===== src/rtl/mp_add_seq_pkg.sv =====
// Shared types and constants for the multi-precision add/subtract sequencer.
package mp_add_pkg;

  localparam int WORD_W = 16;

  typedef logic [WORD_W-1:0] word_t;

  typedef enum logic [1:0] {
    IDLE = 2'd0,
    RUN  = 2'd1,
    DONE = 2'd2
  } state_t;

  // Index width for a word counter.
  // A single-word counter still needs one bit, so the result never drops below 1.
  function automatic int clog2(input int v);
    int r;
    r = 0;
    while ((1 << r) < v) r++;
    return (r < 1) ? 1 : r;
  endfunction

endpackage


===== src/rtl/mp_add_seq_if.sv =====
// Request/response bundle between a requester and mp_add_seq.
interface mp_add_seq_if
  import mp_add_pkg::*;
#(
  parameter int WORDS = 4
);
  localparam int N = WORDS * WORD_W;

  logic         in_valid;
  logic         in_ready;
  logic         op_sub;
  logic [N-1:0] a;
  logic [N-1:0] b;
  logic         out_valid;
  logic         out_ready;
  logic [N-1:0] sum;
  logic         cout;
  logic         ovf;

  // Requester side.
  modport master (
    output in_valid, op_sub, a, b, out_ready,
    input  in_ready, out_valid, sum, cout, ovf
  );

  // Sequencer side.
  modport slave (
    input  in_valid, op_sub, a, b, out_ready,
    output in_ready, out_valid, sum, cout, ovf
  );

endinterface


===== src/rtl/mp_add_seq_rca16.sv =====
// Existing 16-bit ripple-carry adder, one full adder per bit.
module rca16
  import mp_add_pkg::*;
(
  input  logic [WORD_W-1:0] a,
  input  logic [WORD_W-1:0] b,
  input  logic              cin,
  output logic [WORD_W-1:0] s,
  output logic              cout
);

  logic [WORD_W:0] c;

  assign c[0] = cin;

  for (genvar i = 0; i < WORD_W; i++) begin : g_fa
    assign s[i]   = a[i] ^ b[i] ^ c[i];
    assign c[i+1] = (a[i] & b[i]) | (c[i] & (a[i] ^ b[i]));
  end

  assign cout = c[WORD_W];

endmodule


===== src/rtl/mp_add_seq.sv =====
// Multi-precision add/subtract: WORDS x 16-bit operands pushed through one
// shared rca16, LSB word first, with the carry chained through a register.
module mp_add_seq
  import mp_add_pkg::*;
#(
  parameter int WORDS = 4
)(
  input  logic         clk,
  input  logic         rst_n,
  mp_add_seq_if.slave  bus
);

  localparam int                N     = WORDS * WORD_W;
  localparam int                IDX_W = clog2(WORDS);
  localparam logic [IDX_W-1:0]  LAST  = IDX_W'(WORDS - 1);

  state_t                         state;
  logic [IDX_W-1:0]               idx;
  logic                           carry_q;
  logic [WORDS-1:0][WORD_W-1:0]   op_a;
  logic [WORDS-1:0][WORD_W-1:0]   op_b;
  logic [WORDS-1:0][WORD_W-1:0]   sum_q;
  logic                           cout_q;
  logic                           ovf_q;

  word_t rca_s;
  logic  rca_co;

  logic accept;
  logic running;
  logic last;

  assign accept  = (state == IDLE) && bus.in_valid;
  assign running = (state == RUN);
  assign last    = (idx == LAST);

  // Single shared datapath; the word mux is just the idx select.
  rca16 u_rca (
    .a    (op_a[idx]),
    .b    (op_b[idx]),
    .cin  (carry_q),
    .s    (rca_s),
    .cout (rca_co)
  );

  // Control: state, word index and inter-word carry.
  // idx holds at the last word rather than wrapping; it restarts on accept.
  always_ff @(posedge clk or negedge rst_n) begin
    if (!rst_n) begin
      state   <= IDLE;
      idx     <= '0;
      carry_q <= 1'b0;
    end else begin
      unique case (state)
        IDLE: begin
          if (bus.in_valid) begin
            state   <= RUN;
            idx     <= '0;
            carry_q <= bus.op_sub;
          end
        end
        RUN: begin
          carry_q <= rca_co;
          if (last) state <= DONE;
          else      idx   <= idx + 1'b1;
        end
        DONE: begin
          if (bus.out_ready) state <= IDLE;
        end
        default: state <= IDLE;
      endcase
    end
  end

  // Operand capture; subtract is A + ~B + 1, the +1 coming from carry_q.
  always_ff @(posedge clk or negedge rst_n) begin
    if (!rst_n) begin
      op_a <= '0;
      op_b <= '0;
    end else if (accept) begin
      op_a <= bus.a;
      op_b <= bus.op_sub ? ~bus.b : bus.b;
    end
  end

  // Result words land one per RUN cycle, so sum is only coherent in DONE.
  always_ff @(posedge clk or negedge rst_n) begin
    if (!rst_n) begin
      sum_q <= '0;
    end else if (running) begin
      sum_q[idx] <= rca_s;
    end
  end

  // Final flags come from the top word only; ovf uses the (possibly inverted) B.
  always_ff @(posedge clk or negedge rst_n) begin
    if (!rst_n) begin
      cout_q <= 1'b0;
      ovf_q  <= 1'b0;
    end else if (running && last) begin
      cout_q <= rca_co;
      ovf_q  <= (op_a[WORDS-1][WORD_W-1] == op_b[WORDS-1][WORD_W-1]) &&
                (rca_s[WORD_W-1] != op_a[WORDS-1][WORD_W-1]);
    end
  end

  // Handshake outputs decode straight off the state register.
  assign bus.in_ready  = (state == IDLE);
  assign bus.out_valid = (state == DONE);
  assign bus.sum       = N'(sum_q);
  assign bus.cout      = cout_q;
  assign bus.ovf       = ovf_q;

endmodule


===== src/flat_wrapper.sv =====
// flat-port wrapper written by rule: the top's interface ports become plain ports
module mp_add_seq_flat import mp_add_pkg::*;
#(
  parameter int WORDS = 4
)
  (clk, rst_n, bus_in_valid, bus_op_sub, bus_a, bus_b, bus_out_ready, bus_in_ready, bus_out_valid, bus_sum, bus_cout, bus_ovf);
  mp_add_seq_if #(.WORDS(WORDS)) bus_i ();
  input  logic clk;
  input  logic rst_n;
  input wire logic [$bits(bus_i.in_valid)-1:0] bus_in_valid;
  input wire logic [$bits(bus_i.op_sub)-1:0] bus_op_sub;
  input wire logic [$bits(bus_i.a)-1:0] bus_a;
  input wire logic [$bits(bus_i.b)-1:0] bus_b;
  input wire logic [$bits(bus_i.out_ready)-1:0] bus_out_ready;
  output wire logic [$bits(bus_i.in_ready)-1:0] bus_in_ready;
  output wire logic [$bits(bus_i.out_valid)-1:0] bus_out_valid;
  output wire logic [$bits(bus_i.sum)-1:0] bus_sum;
  output wire logic [$bits(bus_i.cout)-1:0] bus_cout;
  output wire logic [$bits(bus_i.ovf)-1:0] bus_ovf;
  assign bus_i.in_valid = bus_in_valid;
  assign bus_i.op_sub = bus_op_sub;
  assign bus_i.a = bus_a;
  assign bus_i.b = bus_b;
  assign bus_i.out_ready = bus_out_ready;
  assign bus_in_ready = bus_i.in_ready;
  assign bus_out_valid = bus_i.out_valid;
  assign bus_sum = bus_i.sum;
  assign bus_cout = bus_i.cout;
  assign bus_ovf = bus_i.ovf;
  mp_add_seq #(.WORDS(WORDS)) u_core (.clk(clk), .rst_n(rst_n), .bus(bus_i));
endmodule

===== config.mk =====
export PLATFORM = ihp-sg13g2
export DESIGN_NAME = mp_add_seq_flat
export DESIGN_NICKNAME = d
export VERILOG_FILES = /design/src/rtl/mp_add_seq_pkg.sv /design/src/rtl/mp_add_seq_if.sv /design/src/rtl/mp_add_seq_rca16.sv /design/src/rtl/mp_add_seq.sv /design/src/flat_wrapper.sv
export SDC_FILE = /design/constraint.sdc
export NUM_CORES = 1
export LEC_CHECK = 0
export BUFFER_PORTS_ARGS = -buffer_cell sg13g2_buf_1
export CAP_MARGIN = 20
export CORE_UTILIZATION = 40
export CTS_CLUSTER_DIAMETER = 120
export DETAILED_ROUTE_END_ITERATION = 10
export PLACE_DENSITY = 0.71
export SLEW_MARGIN = 5
export SYNTH_ARGS = -nofsm -noshare
export SYNTH_HDL_FRONTEND = slang
export SYNTH_SLANG_ARGS = --single-unit

===== constraint.sdc =====
create_clock -name clk -period 2.3 [get_ports clk]
set_clock_uncertainty 0.1 [all_clocks]
set_input_delay 0.23 -clock clk [delete_from_list [all_inputs] [get_ports clk]]
set_output_delay 0.23 -clock clk [all_outputs]
set_load 0.05 [all_outputs]

## Word level (Yosys, flattened, before mapping)

Cells that the tools add are included.
W data, S select, Z words.

- Register bits after elaboration: 199
- Input bits: 133
- Output and inout port bits: 68
- Logic and storage cells: 136

- $add $sub $neg: 1
- Order comparisons: 2
- Equal/unequal tests: 9
- Muxes and demuxes: 17
- Bitwise logic cells: 81
- Reductions and logical operators: 9

Operator list:

| operator | number |
|---|---|
| $bmux W16 S2 | 2 |
| $bwmux W64 | 1 |
| $mux W64 | 1 |
| $not A64 Y64 | 1 |
| $mux W16 | 3 |
| $and A1 B1 Y1 | 32 |
| $demux W16 S2 | 1 |
| $xor A1 B1 Y1 | 32 |
| $or A1 B1 Y1 | 16 |
| $mux W2 | 5 |
| $ne A2 B2 Y1 const B | 4 |
| $pmux W2 S3 | 1 |
| $reduce_and A3 Y1 | 2 |
| $eq A2 B2 Y1 const B | 2 |
| $logic_and A1 B1 Y1 | 4 |
| $pmux W2 S2 | 1 |
| $lt A2 B3 Y1 const B | 1 |
| $add A2 B1 Y2 const B | 1 |
| $eq A2 B1 Y1 const B | 1 |
| $ge A2 B1 Y1 const B | 1 |
| $logic_not A2 Y1 | 1 |
| $pmux W1 S2 | 1 |
| $reduce_and A2 Y1 | 1 |
| $reduce_bool A2 Y1 | 1 |
| other kinds (3) | 3 |

## Longest topological paths before layout

Gate-level depths: netlist of run 1.

- Depth after elaboration: 36
- Gate-level depth with buffers: 13

## Modules after synthesis

Synthesis of run 1 repeated with hierarchy kept, for this count alone.

- Cells, all modules: 706
- Area total of the unflattened synthesis: 17840.7 µm²

Modules (own cells, without submodules):

| module | instances | cells each | area each (µm²) | sequential area each (µm²) |
|---|---|---|---|---|
| mp_add_seq | 1 | 557 | 16304.1 | 9748.8 |
| rca16 | 1 | 149 | 1536.6 | 0.0 |

## Worst setup path before layout of run 1

No wires, ideal clock.

- Path type: register -> register
- Start: register u_core.idx[0]
- End: register u_core.ovf_q (netlist: u_core.bus.ovf)
- Library setup time: 0.126 ns
- Data arrival time: 1.871 ns
- Data required time: 2.074 ns
- Setup slack: 0.202 ns
- Stages on the path, launching flop included: 14
- Path buffers: 3
- Cells stage by stage: dfrbpq_1 buf_8 buf_4 mux4_1 nor2_1 nor3_1 a221oi_1 o21ai_1 a221oi_1 buf_4 or3_1 and4_2 a21o_1 nand3_1

- Cells in the longest elaborated chain, start to end: 36
- Elaborated cells on any way between the ends: 70
- Classes of those cells: 2 x eq/ne; 4 x mux; 62 x bitwise; 2 x reduce/logical

Ends and longest elaborated chain:

| what | RTL line | RTL |
|---|---|---|
| start: declaration | mp_add_seq.sv:18 | `logic [IDX_W-1:0] idx;` |
| start signal: assignment | mp_add_seq.sv:65 | `else idx <= idx + 1'b1;` |
| $bmux W16 S2, on equally long branches | mp_add_seq.sv:39, mp_add_seq.sv:40 |  |
| $mux W16, on equally long branches | mp_add_seq.sv:39, mp_add_seq.sv:40 |  |
| $xor A1 B1 Y1 | mp_add_seq_rca16.sv:18 | `assign c[i+1] = (a[i] & b[i]) \| (c[i] & (a[i] ^ b[i]));` |
| $and A1 B1 Y1 | mp_add_seq_rca16.sv:18 |  |
| $or A1 B1 Y1 | mp_add_seq_rca16.sv:18 |  |
| $and A1 B1 Y1 | mp_add_seq_rca16.sv:18 |  |
| $or A1 B1 Y1 | mp_add_seq_rca16.sv:18 |  |
| $and A1 B1 Y1 | mp_add_seq_rca16.sv:18 |  |
| [... 20 more ...] | - |  |
| $or A1 B1 Y1 | mp_add_seq_rca16.sv:18 |  |
| $and A1 B1 Y1 | mp_add_seq_rca16.sv:18 |  |
| $or A1 B1 Y1 | mp_add_seq_rca16.sv:18 |  |
| $and A1 B1 Y1 | mp_add_seq_rca16.sv:18 |  |
| $or A1 B1 Y1 | mp_add_seq_rca16.sv:18 |  |
| $xor A1 B1 Y1 | mp_add_seq_rca16.sv:17 | `assign s[i] = a[i] ^ b[i] ^ c[i];` |
| $ne A1 B1 Y1 | mp_add_seq.sv:103 | `(rca_s[WORD_W-1] != op_a[WORDS-1][WORD_W-1]);` |
| $logic_and A1 B1 Y1 | mp_add_seq.sv:102 | `ovf_q <= (op_a[WORDS-1][WORD_W-1] == op_b[WORDS-1][WORD_W-1]) &&` |
| end signal: assignment | mp_add_seq.sv:102 |  |
| end: declaration | mp_add_seq.sv:24 | `logic ovf_q;` |

Several ways; a longest one is shown, not always the timed one. The select of a mux whose other input is x is not followed.
A chain may end at the register's enable or synchronous reset.

## Worst setup path in the final report of run 1

- Start: register u_core.idx[0]
- End: register u_core.sum_q (netlist bit u_core.bus.sum[15])

- Cells in the longest elaborated chain, start to end: 35
- Elaborated cells on any way between the ends: 72
- Classes of those cells: 2 x order compare; 7 x mux; 62 x bitwise; 1 x reduce/logical

Ends and longest elaborated chain:

| what | RTL line | RTL |
|---|---|---|
| $bmux W16 S2, on equally long branches | mp_add_seq.sv:39, mp_add_seq.sv:40 |  |
| $mux W16, on equally long branches | mp_add_seq.sv:39, mp_add_seq.sv:40 |  |
| $xor A1 B1 Y1 | mp_add_seq_rca16.sv:18 |  |
| $and A1 B1 Y1 | mp_add_seq_rca16.sv:18 |  |
| $or A1 B1 Y1 | mp_add_seq_rca16.sv:18 |  |
| $and A1 B1 Y1 | mp_add_seq_rca16.sv:18 |  |
| $or A1 B1 Y1 | mp_add_seq_rca16.sv:18 |  |
| $and A1 B1 Y1 | mp_add_seq_rca16.sv:18 |  |
| [... 19 more ...] | - |  |
| $and A1 B1 Y1 | mp_add_seq_rca16.sv:18 |  |
| $or A1 B1 Y1 | mp_add_seq_rca16.sv:18 |  |
| $and A1 B1 Y1 | mp_add_seq_rca16.sv:18 |  |
| $or A1 B1 Y1 | mp_add_seq_rca16.sv:18 |  |
| $and A1 B1 Y1 | mp_add_seq_rca16.sv:18 |  |
| $or A1 B1 Y1 | mp_add_seq_rca16.sv:18 |  |
| $xor A1 B1 Y1 | mp_add_seq_rca16.sv:17 |  |
| $bwmux W64 (*) | mp_add_seq.sv:91 | `sum_q[idx] <= rca_s;` |
| end signal: indexed assignment | mp_add_seq.sv:91 |  |
| end: declaration | mp_add_seq.sv:22 | `logic [WORDS-1:0][WORD_W-1:0] sum_q;` |

Every way passes the cells marked *; elsewhere a longest branch is shown, timed or not. The select of a mux whose other input is x is not followed.

==> impl_metrics.yaml, run 1 <==
floorplanning:
  die_h_um: 244
  rows: 55
  ios: 201
  tap-cell-count: 0
  die_w_um: 244
  initial_core_util: 0.404
  core_area_sq_mm: 0.0434
  die_area_sq_mm: 0.0597
final_layout:
  antenna_cells: 0
  regArea_sq_mm: 0.00975
  nNetsFinal: 1454
  syn_to_final_growth_pct: 33.3
  multi_input_area_sq_mm: 0.00722
  fin_area_sq_mm: 0.0234
  fillers: 2262
  fin_util: 0.539
  drive_gt1_frac: 0.0633
detailed_routing:
  viasPerCell: 5.94
  drt_iter0_markers: 481
  drt_pass1_iterations: 4
  detail_route.wl_per_cell_um: 30.9
  drc: 0
  vias: 7870
  routed_wl_um: 40900
  ant_nets: 0
place:
  detailed_place.area_sq_mm: 0.0194
  gp_congestion: 0.537
  portBuffers: 200
  hpwl_um: 30300
clock_tree:
  clk_pin_slew_worst_paths_ns: 0.03
  ctsRootBufferMaster: "buf_8"
  clock_latency_ns: 0.39
  clock_sinks: 199
  cts_buffers: 49
  htreeDepth: 5
  cts_tree: "done"
  cts.path.max_buffers: 3
status:
  violations: "max-fanout violations"
  status: "complete, but fails checks"
sta:
  setup_viol: 0
  holdWs_ns: 0.00931
  post-route-period-util: 0.964
  fmax_mhz: 451
  finalMaxSlewViolations: 0
  hold_violations: 0
  rsz0062_at_grt: "true"
  finalCriticalPeriod_ns: 2.22
  drv_fanout: 1
  slew_headroom: 0.865
  tightest_slew_ns: 0.338
grt:
  use_metal3: 0.141
  grt_antenna_before_repair: 0
  track_usage: 0.0894
  grt_max_degree: 17
  grt_util_metal2: 0.223
  grt_pass1_wl_um: 60400
  use_metal4: 0.00176
  grt-ovfl-total: 0
  top_usage_layer: "Metal2"
  grt_pass1_vias: 8108
critical_path:
  critPathCaptureType: "flip-flop"
  cp-start-kind: "flip-flop"
  critPathMaxFanout: 8
  worstSetupPathType: "flip-flop to flip-flop"
  cp.required_ns: 2.44
  r2r-start: "u_core.idx[0]"
  rr_worst_depth: 14
  rrSetupSlack_ns: 0.08
  r2r_end: "u_core.bus.sum[15]"
  arrival_ns: 2.36
synth:
  yosysMostFrequentCell: "dfrbpq_1"
  synthFlopType: "dfrbpq_1"
  synthTopCellsByCount: "dfrbpq_1, nand2_1, o21ai_1, xnor2_1, mux2_1"
  synthTopCellsByArea: "dfrbpq_1, mux2_1, o21ai_1"
  synth_top_area_cell: "dfrbpq_1"
  syn_area_per_cell_sq_um: 20.6
  ys_seq_area_frac: 0.556
  ys_types: 33
  syn_inst: 850
  ys_warn_count: 1
  syn_nets: 983
  synth.ff_latch_count: 199
  netlist_area_sq_mm: 0.0175
  synth_top_area_frac: 0.556
min_path:
  whs_path_depth: 3
  min_path_type: "primary input to flip-flop"
  worst_hold_path.endpoint: "u_core.op_b[39]"
  worstHoldStart: "bus_b[39]"
run:
  maxCapViolCount: 0
[layer usage]
metal   wire, um  part of all wire
Metal5        34           0.00083
Metal2     22000              0.54
Metal3     17900              0.44
Metal4       979             0.024
[logic make-up after synthesis]
kind of cell / Yosys count / share of synthesized area
muxes: 104 / 0.144
buffers and inverters: 66 / 0.0330
DFF: 199 / 0.556
AOI/OAI and AO/OA: 162 / 0.0868
xor gates and xnor gates: 96 / 0.0795
and+or+nand+nor: 223 / 0.101
[layout by cell type, fill, tap and decap left out, types with 2 or more instances in the layout]
cell / count
o21ai_1: 136
nor2_2: 4
a21o_1: 4
nand2b_1: 4
dfrbpq_1: 197
or2_1: 7
nor2b_1: 6
and2_1: 6
buf_2: 17
dlygate4sd3_1: 127
dfrbpq_2: 2
buf_8: 34
nor2_1: 23
mux4_1: 32
inv_1: 10
or3_1: 4
a22oi_1: 4
nor3_1: 8
a221oi_1: 5
xnor2_1: 84
buf_1: 331
nand3_1: 10
nand2_1: 142
a21oi_1: 12
mux2_1: 72
xor2_1: 12
nand3b_1: 2
buf_4: 4
buf_16: 19
[state kept, by name (all words and copies together), names as in the netlist]
name             count
u_core.bus.cout      1
u_core.bus.ovf       1
u_core.bus.sum      64
u_core.carry_q       1
u_core.idx           2
u_core.op_a         64
u_core.op_b         64
u_core.state         2
[worst max-delay path by stage]
stage	from	end	cells after the start
after detailed placement	u_core.idx[0]	u_core.bus.sum[59]	11
after CTS	u_core.idx[0]	u_core.bus.sum[59]	12
after global routing	u_core.idx[0]	u_core.bus.sum[30]	14
after global placement	u_core.idx[0]	u_core.bus.ovf	13
after floorplan	u_core.idx[0]	u_core.bus.ovf	13
final	u_core.idx[0]	u_core.bus.sum[15]	14
[worst max-delay path, stage by stage, from the launching register on]
cell	delay (ns)
dfrbpq_2	0.20
buf_16	0.09
buf_16	0.08
mux4_1	0.27
buf_1	0.13
nor3_1	0.06
or4_1	0.20
nand3b_1	0.07
a22oi_1	0.09
a21o_2	0.18
buf_2	0.09
o21ai_1	0.09
and4_2	0.22
nand2_2	0.09
o21ai_1	0.11
[timing repair]
action                                 4_1_cts  5_1_grt
setup buffers                                2       29
pin swaps                                    3       19
hold buffers                               127        0
setup endpoints to repair                   21       28
endpoints found under the hold margin      127        0
resized for setup                            3       16
[through the flow]
stage / cells / setup slack [ns] / setup TNS, ns
after floorplan: 850 / 0.202 / 0
after global placement: 1112 / 0.0174 / 0
after detailed placement: 1112 / -0.0655 / -0.696
after CTS: 1297 / 0.0149 / 0
after global routing: 1326 / -0.0705 / -0.617
final: 1326 / 0.0839 / 0
[final cells by class]
cell class                 instances  share of cell area
clock buffer                      49              0.0643
clock inverter                     7             0.00163
inverter                           3            0.000698
multi-input combinational        585               0.309
sequential                       199               0.417
timing repair buffer             483               0.207
Power of run 1 is not shown: default switching activity piles up to over one toggle a cycle in this logic, so the estimate is an artifact.
==> inputs of run 2 (changes only) <==
--- a/config.mk
+++ b/config.mk
@@ -10,7 +10,9 @@
 export CORE_UTILIZATION = 40
 export CTS_CLUSTER_DIAMETER = 120
 export DETAILED_ROUTE_END_ITERATION = 10
+export GPL_ROUTABILITY_DRIVEN = 0
 export PLACE_DENSITY = 0.71
+export SETUP_SLACK_MARGIN = 0.15
 export SLEW_MARGIN = 5
 export SYNTH_ARGS = -nofsm -noshare
 export SYNTH_HDL_FRONTEND = slang
==> impl_metrics.yaml, run 2 (synthesis gave the netlist of run 1 again) <==
final_layout:
  final_cell_mix: "buf_1, dfrbpq_1, nand2_1"
  antenna_cells: 0
  fin_util: 0.543
  nNetsFinal: 1473
  syn_to_final_growth_pct: 34.4
  layout.cells.non_filler: 1345
  fin_area_sq_mm: 0.0236
  layout_commonest_cell: "buf_1"
  drive_gt1_frac: 0.0714
clock_tree:
  cts.path.max_buffers: 3
  clk_pin_slew_worst_paths_ns: 0.03
  clock_latency_ns: 0.39
  ctsRootBufferMaster: "buf_8"
  cts_tree: "done"
  htreeDepth: 5
  cts_buffers: 49
  clock_sinks: 199
critical_path:
  critPathMaxStageDelay_ns: 0.29
  arrival_ns: 2.41
  critPathMaxFanout: 8
  cp-start-kind: "flip-flop"
  cp.depth: 16
  cp.required_ns: 2.44
  worstSetupPathType: "flip-flop to flip-flop"
  cp_slowest_cell: "mux4_1"
  cp_top_family: "buffers and inverters"
  rrSetupSlack_ns: 0.03
  critPathCaptureType: "flip-flop"
  rr_worst_depth: 16
  path_cells: "buf_16 -> buf_2 -> mux4_1 -> nor2_2 -> nor3_1 -> a221oi_1 -> buf_2 -> o21ai_1 -> buf_1 -> and2_2 -> a221oi_1 -> buf_2 -> o21ai_1 -> xnor2_1 -> buf_1 -> o21ai_1"
  critical_path_buf_inv_count: 6
grt:
  track_usage: 0.0901
  grt_pass1_vias: 8233
  grt_antenna_before_repair: 0
  grt_pass1_wl_um: 61000
  grt-ovfl-total: 0
  grt_max_degree: 17
sta:
  finalMaxSlewViolations: 0
  fmax_mhz: 441
  holdWs_ns: 0.00722
  rsz0062_at_grt: "true"
  post-route-period-util: 0.986
  hold_violations: 0
  slew_headroom: 0.869
  tightest_slew_ns: 0.329
  setup_viol: 0
  finalCriticalPeriod_ns: 2.27
  drv_fanout: 1
detailed_routing:
  routed_wl_um: 41100
  viasPerCell: 5.93
  routed-wl-metal3_um: 18000
  ant_nets: 0
  vias: 7979
  drt_pass1_iterations: 4
  wl_metal4_um: 1340
  drc: 0
  drt_iter0_markers: 476
  wl_metal2_um: 21700
  detail_route.wl_per_cell_um: 30.5
floorplanning:
  ios: 201
  die_area_sq_mm: 0.0597
  rows: 55
  core_area_sq_mm: 0.0434
  die_w_um: 244
  tap-cell-count: 0
  die_h_um: 244
  initial_core_util: 0.404
place:
  portBuffers: 200
  detailed_place.area_sq_mm: 0.0194
  dp.cells: 1112
  hpwl_um: 30300
status:
  violations: "max-fanout violations"
  status: "complete, but fails checks"
min_path:
  min_path_type: "primary input to flip-flop"
  whs_path_depth: 3
run:
  maxCapViolCount: 0
## run 2: cell type report
type	count	area, sq um
Sequential cell	199	9750
Clock buffer	49	1500
Clock inverter	7	38.1
Multi-Input combinational cell	585	7240
Inverter	3	16.3
Fill cell	2231	19800
Timing Repair Buffer	502	5020
## run 2: through the flow
stage | worst slack (ns) | TNS, ns
final | 0.0322 | 0
after global routing | -0.0879 | -0.820
after CTS | 0.108 | 0
after detailed placement | -0.0655 | -0.696
after global placement | 0.0174 | 0
after floorplan | 0.202 | 0
## run 2: final timing paths
path,start,to
max,u_core.idx[0],u_core.bus.sum[59]
min,bus_b[39],u_core.op_b[39]
max reg2reg,u_core.idx[0],u_core.bus.sum[59]
min reg2reg,u_core.bus.sum[28],u_core.bus.sum[28]
max in group asynchronous,rst_n,u_core.idx[1]
min in group asynchronous,rst_n,u_core.bus.sum[61]
## run 2: repair_timing
action / in CTS / in global routing
pin swaps: 21 / 41
setup buffers: 29 / 21
setup endpoints to repair: 35 / 35
hold buffers: 127 / 0
hold endpoints to repair: 127 / 0
gates resized for setup: 15 / 12
## run 2: worst reg2reg max path, stage by stage, from the launching register on
cell      delay (ns)
dfrbpq_2        0.21
buf_16          0.09
buf_2           0.08
mux4_1          0.29
nor2_2          0.08
nor3_1          0.05
a221oi_1        0.16
buf_2           0.14
o21ai_1         0.10
buf_1           0.09
and2_2          0.10
a221oi_1        0.16
buf_2           0.12
o21ai_1         0.07
xnor2_1         0.13
buf_1           0.10
o21ai_1         0.10
## run 2: per-layer routing
metal   part of all wire  global-route usage
Metal3              0.44               0.141
Metal2              0.53               0.226
Metal4             0.033             0.00198
Metal5           0.00088                   0
Power of run 2 is left out for the same reason.
==> inputs of run 3 (changes only) <==
--- a/config.mk
+++ b/config.mk
@@ -16,4 +16,5 @@
 export SLEW_MARGIN = 5
 export SYNTH_ARGS = -nofsm -noshare
 export SYNTH_HDL_FRONTEND = slang
+export SYNTH_HIERARCHICAL = 1
 export SYNTH_SLANG_ARGS = --single-unit
==> impl_metrics.yaml, run 3 <==
detailed_routing:
  drc: 0
  ant_nets: 0
  drt_iter0_markers: 287
  drt_pass1_iterations: 4
  vias: 7010
  detail_route.wl_per_cell_um: 33.1
  viasPerCell: 5.96
  routed_wl_um: 38900
sta:
  setup_viol: 9
  setup_slack_ns: -0.0401
  post-route-period-util: 1.02
  finalMaxSlewViolations: 0
  finalCriticalPeriod_ns: 2.34
  tightest_slew_ns: 0.345
  slew_headroom: 0.862
  fmax_mhz: 427
  rsz0062_at_grt: "true"
  hold_violations: 0
  drv_fanout: 1
synth:
  synthTopCellsByArea: "dfrbpq_1, mux2_1, mux4_1"
  synthTopCellsByCount: "dfrbpq_1, mux2_1, xor2_1, mux4_1, xnor2_1"
  syn_nets: 839
  yosys.area_share.simple: 0.0472
  synthMuxAreaShare: 0.266
  ys_types: 36
  synth_compound_area_frac: 0.0249
  synth.ff_latch_count: 199
  syn_inst: 706
  netlist_area_sq_mm: 0.0178
  synth_top_area_cell: "dfrbpq_1"
  synth_comb_area_leader: "multiplexers"
  syn_area_per_cell_sq_um: 25.3
  synthXorXnorAreaFrac: 0.0773
  ys_warn_count: 5
  synth_top_area_frac: 0.546
  synthFlopType: "dfrbpq_1"
  ys_seq_area_frac: 0.546
  yosysMostFrequentCell: "dfrbpq_1"
grt:
  use_metal3: 0.136
  grt_max_degree: 17
  grt_antenna_before_repair: 0
  grt-ovfl-total: 0
  grt_pass1_vias: 7426
  top_usage_layer: "Metal2"
  grt_pass1_wl_um: 57400
  track_usage: 0.0839
  use_metal4: 0.00366
  grt_util_metal2: 0.204
floorplanning:
  die_w_um: 246
  initial_core_util: 0.407
  tap-cell-count: 0
  ios: 201
  rows: 55
  die_area_sq_mm: 0.0606
  die_h_um: 246
  core_area_sq_mm: 0.0438
clock_tree:
  cts.path.max_buffers: 3
  clk_pin_slew_worst_paths_ns: 0.03
  cts_tree: "done"
  ctsRootBufferMaster: "buf_8"
  clock_sinks: 199
  htreeDepth: 5
  clock_latency_ns: 0.38
  cts_buffers: 49
critical_path:
  worstSetupPathType: "flip-flop to flip-flop"
  critPathCaptureType: "flip-flop"
  cp_top_family: "compound AO/OA/AOI/OAI gates"
  critPathMaxFanout: 8
  cp_slowest_cell: "mux4_1"
  cp.required_ns: 2.47
  cp-start-kind: "flip-flop"
  worst_path_most_repeated_cell: "o21ai_1"
  critical_path_buf_inv_count: 3
  critPathMaxStageDelay_ns: 0.26
  path_cells: "buf_8 -> mux4_1 -> buf_2 -> nor2_1 -> a221oi_1 -> o21ai_1 -> o21ai_1 -> o21ai_1 -> a22oi_1 -> buf_8 -> nor4_2 -> or4_1 -> nor4_2 -> nand2b_1 -> o21ai_1 -> mux2_1"
  arrival_ns: 2.51
final_layout:
  nNetsFinal: 1304
  antenna_cells: 0
  regArea_sq_mm: 0.00975
  drive_gt1_frac: 0.0842
  multi_input_area_sq_mm: 0.00748
  final_cell_mix: "buf_1, dfrbpq_1, mux2_1"
  fin_util: 0.534
  fillers: 2215
  layout_commonest_cell: "buf_1"
  syn_to_final_growth_pct: 31.1
status:
  status: "complete, but fails checks"
  violations: "max-fanout violations, negative setup slack"
min_path:
  min_path_type: "primary input to flip-flop"
place:
  portBuffers: 200
  hpwl_um: 29300
run:
  maxCapViolCount: 0
==> run 3: cell types whose count changed in the layout (fill, tap and decap cells not counted), moves of 6 or more <==
cell	change
inv_1	+6
nand2_1	-127
o21ai_1	-115
xnor2_1	-60
xor2_1	+59
nor2_1	-12
buf_2	-9
a21oi_1	-6
dlygate4sd3_1	-16
buf_1	-25
mux2_1	+122
buf_8	+10
==> run 3: area by class of cell <==
cell class | count | share of cell area
clock inverter | 7 | 0.00163
timing repair buffer | 458 | 0.196
multi-input combinational | 454 | 0.320
sequential | 199 | 0.417
clock buffer | 49 | 0.0643
inverter | 9 | 0.00209
==> run 3: stage by stage <==
| step | area, sq um | setup TNS (ns) | instances | setup slack (ns) | hold slack [ns] |
|---|---|---|---|---|---|
| 3_5_place_dp | 19800 | -0.203 | 992 | -0.0658 | 0.208 |
| 4_1_cts | 22800 | -0.200 | 1143 | -0.0406 | 0.000396 |
| 5_1_grt | 23400 | -2.93 | 1176 | -0.266 | 0.000276 |
| 6_report | 23400 | -0.0974 | 1176 | -0.0401 | 0.0289 |
| 2_1_floorplan | 18000 | -0.0869 | 706 | -0.0869 | 0.199 |
| 3_3_place_gp | 19800 | 0 | 992 | 0.0311 | 0.207 |
==> run 3: what timing repair did <==
action	4_1_cts	5_1_grt
setup buffers	9	8
cloned	0	0
resized for setup	9	11
endpoints found under the hold margin	86	25
hold buffers	86	25
endpoints found under the setup margin	27	39
pin swaps	13	16
==> run 3: per-layer routing <==
metal | up-vias | wire (um)
Metal5 | - | 0
Metal4 | 0 | 1090
Metal3 | 124 | 17600
Metal2 | 3229 | 20300
Metal1 | 3657 | -
==> run 3: cells by family after synthesis <==
family / after synthesis
buffers and inverters: 53
multiplexers: 226
AND/OR/NAND/NOR: 89
XOR/XNOR: 95
flip-flops: 199
AO/OA/AOI/OAI: 44
==> run 3: path summary, 6_finish.rpt <==
| kind | startpoint | to | slack (ns) | depth (start not counted) |
|---|---|---|---|---|
| worst max-delay path | u_core/idx[0] | u_core/bus.ovf | -0.04 | 16 |
| worst min-delay path | bus_b[22] | u_core/op_b[22] | 0.03 | 3 |
| worst max register to register | u_core/idx[0] | u_core/bus.ovf | -0.04 | 16 |
| worst min register to register | u_core/bus.sum[16] | u_core/bus.sum[16] | 0.21 | 1 |
| max in group asynchronous | rst_n | u_core/op_a[17] | 1.29 | 4 |
| min in group asynchronous | rst_n | u_core/op_b[43] | 0.14 | 1 |
==> run 3: worst register-to-register path, stage by stage, from the launching register on <==
cell and delay (ns):
dfrbpq_2 0.21, buf_8 0.11, mux4_1 0.27, buf_2 0.11, nor2_1 0.03, a221oi_1 0.11
o21ai_1 0.12, o21ai_1 0.14, o21ai_1 0.09, a22oi_1 0.14, buf_8 0.11, nor4_2 0.03
or4_1 0.23, nor4_2 0.15, nand2b_1 0.09, o21ai_1 0.09, mux2_1 0.10
Power of run 3 is left out for the same reason.
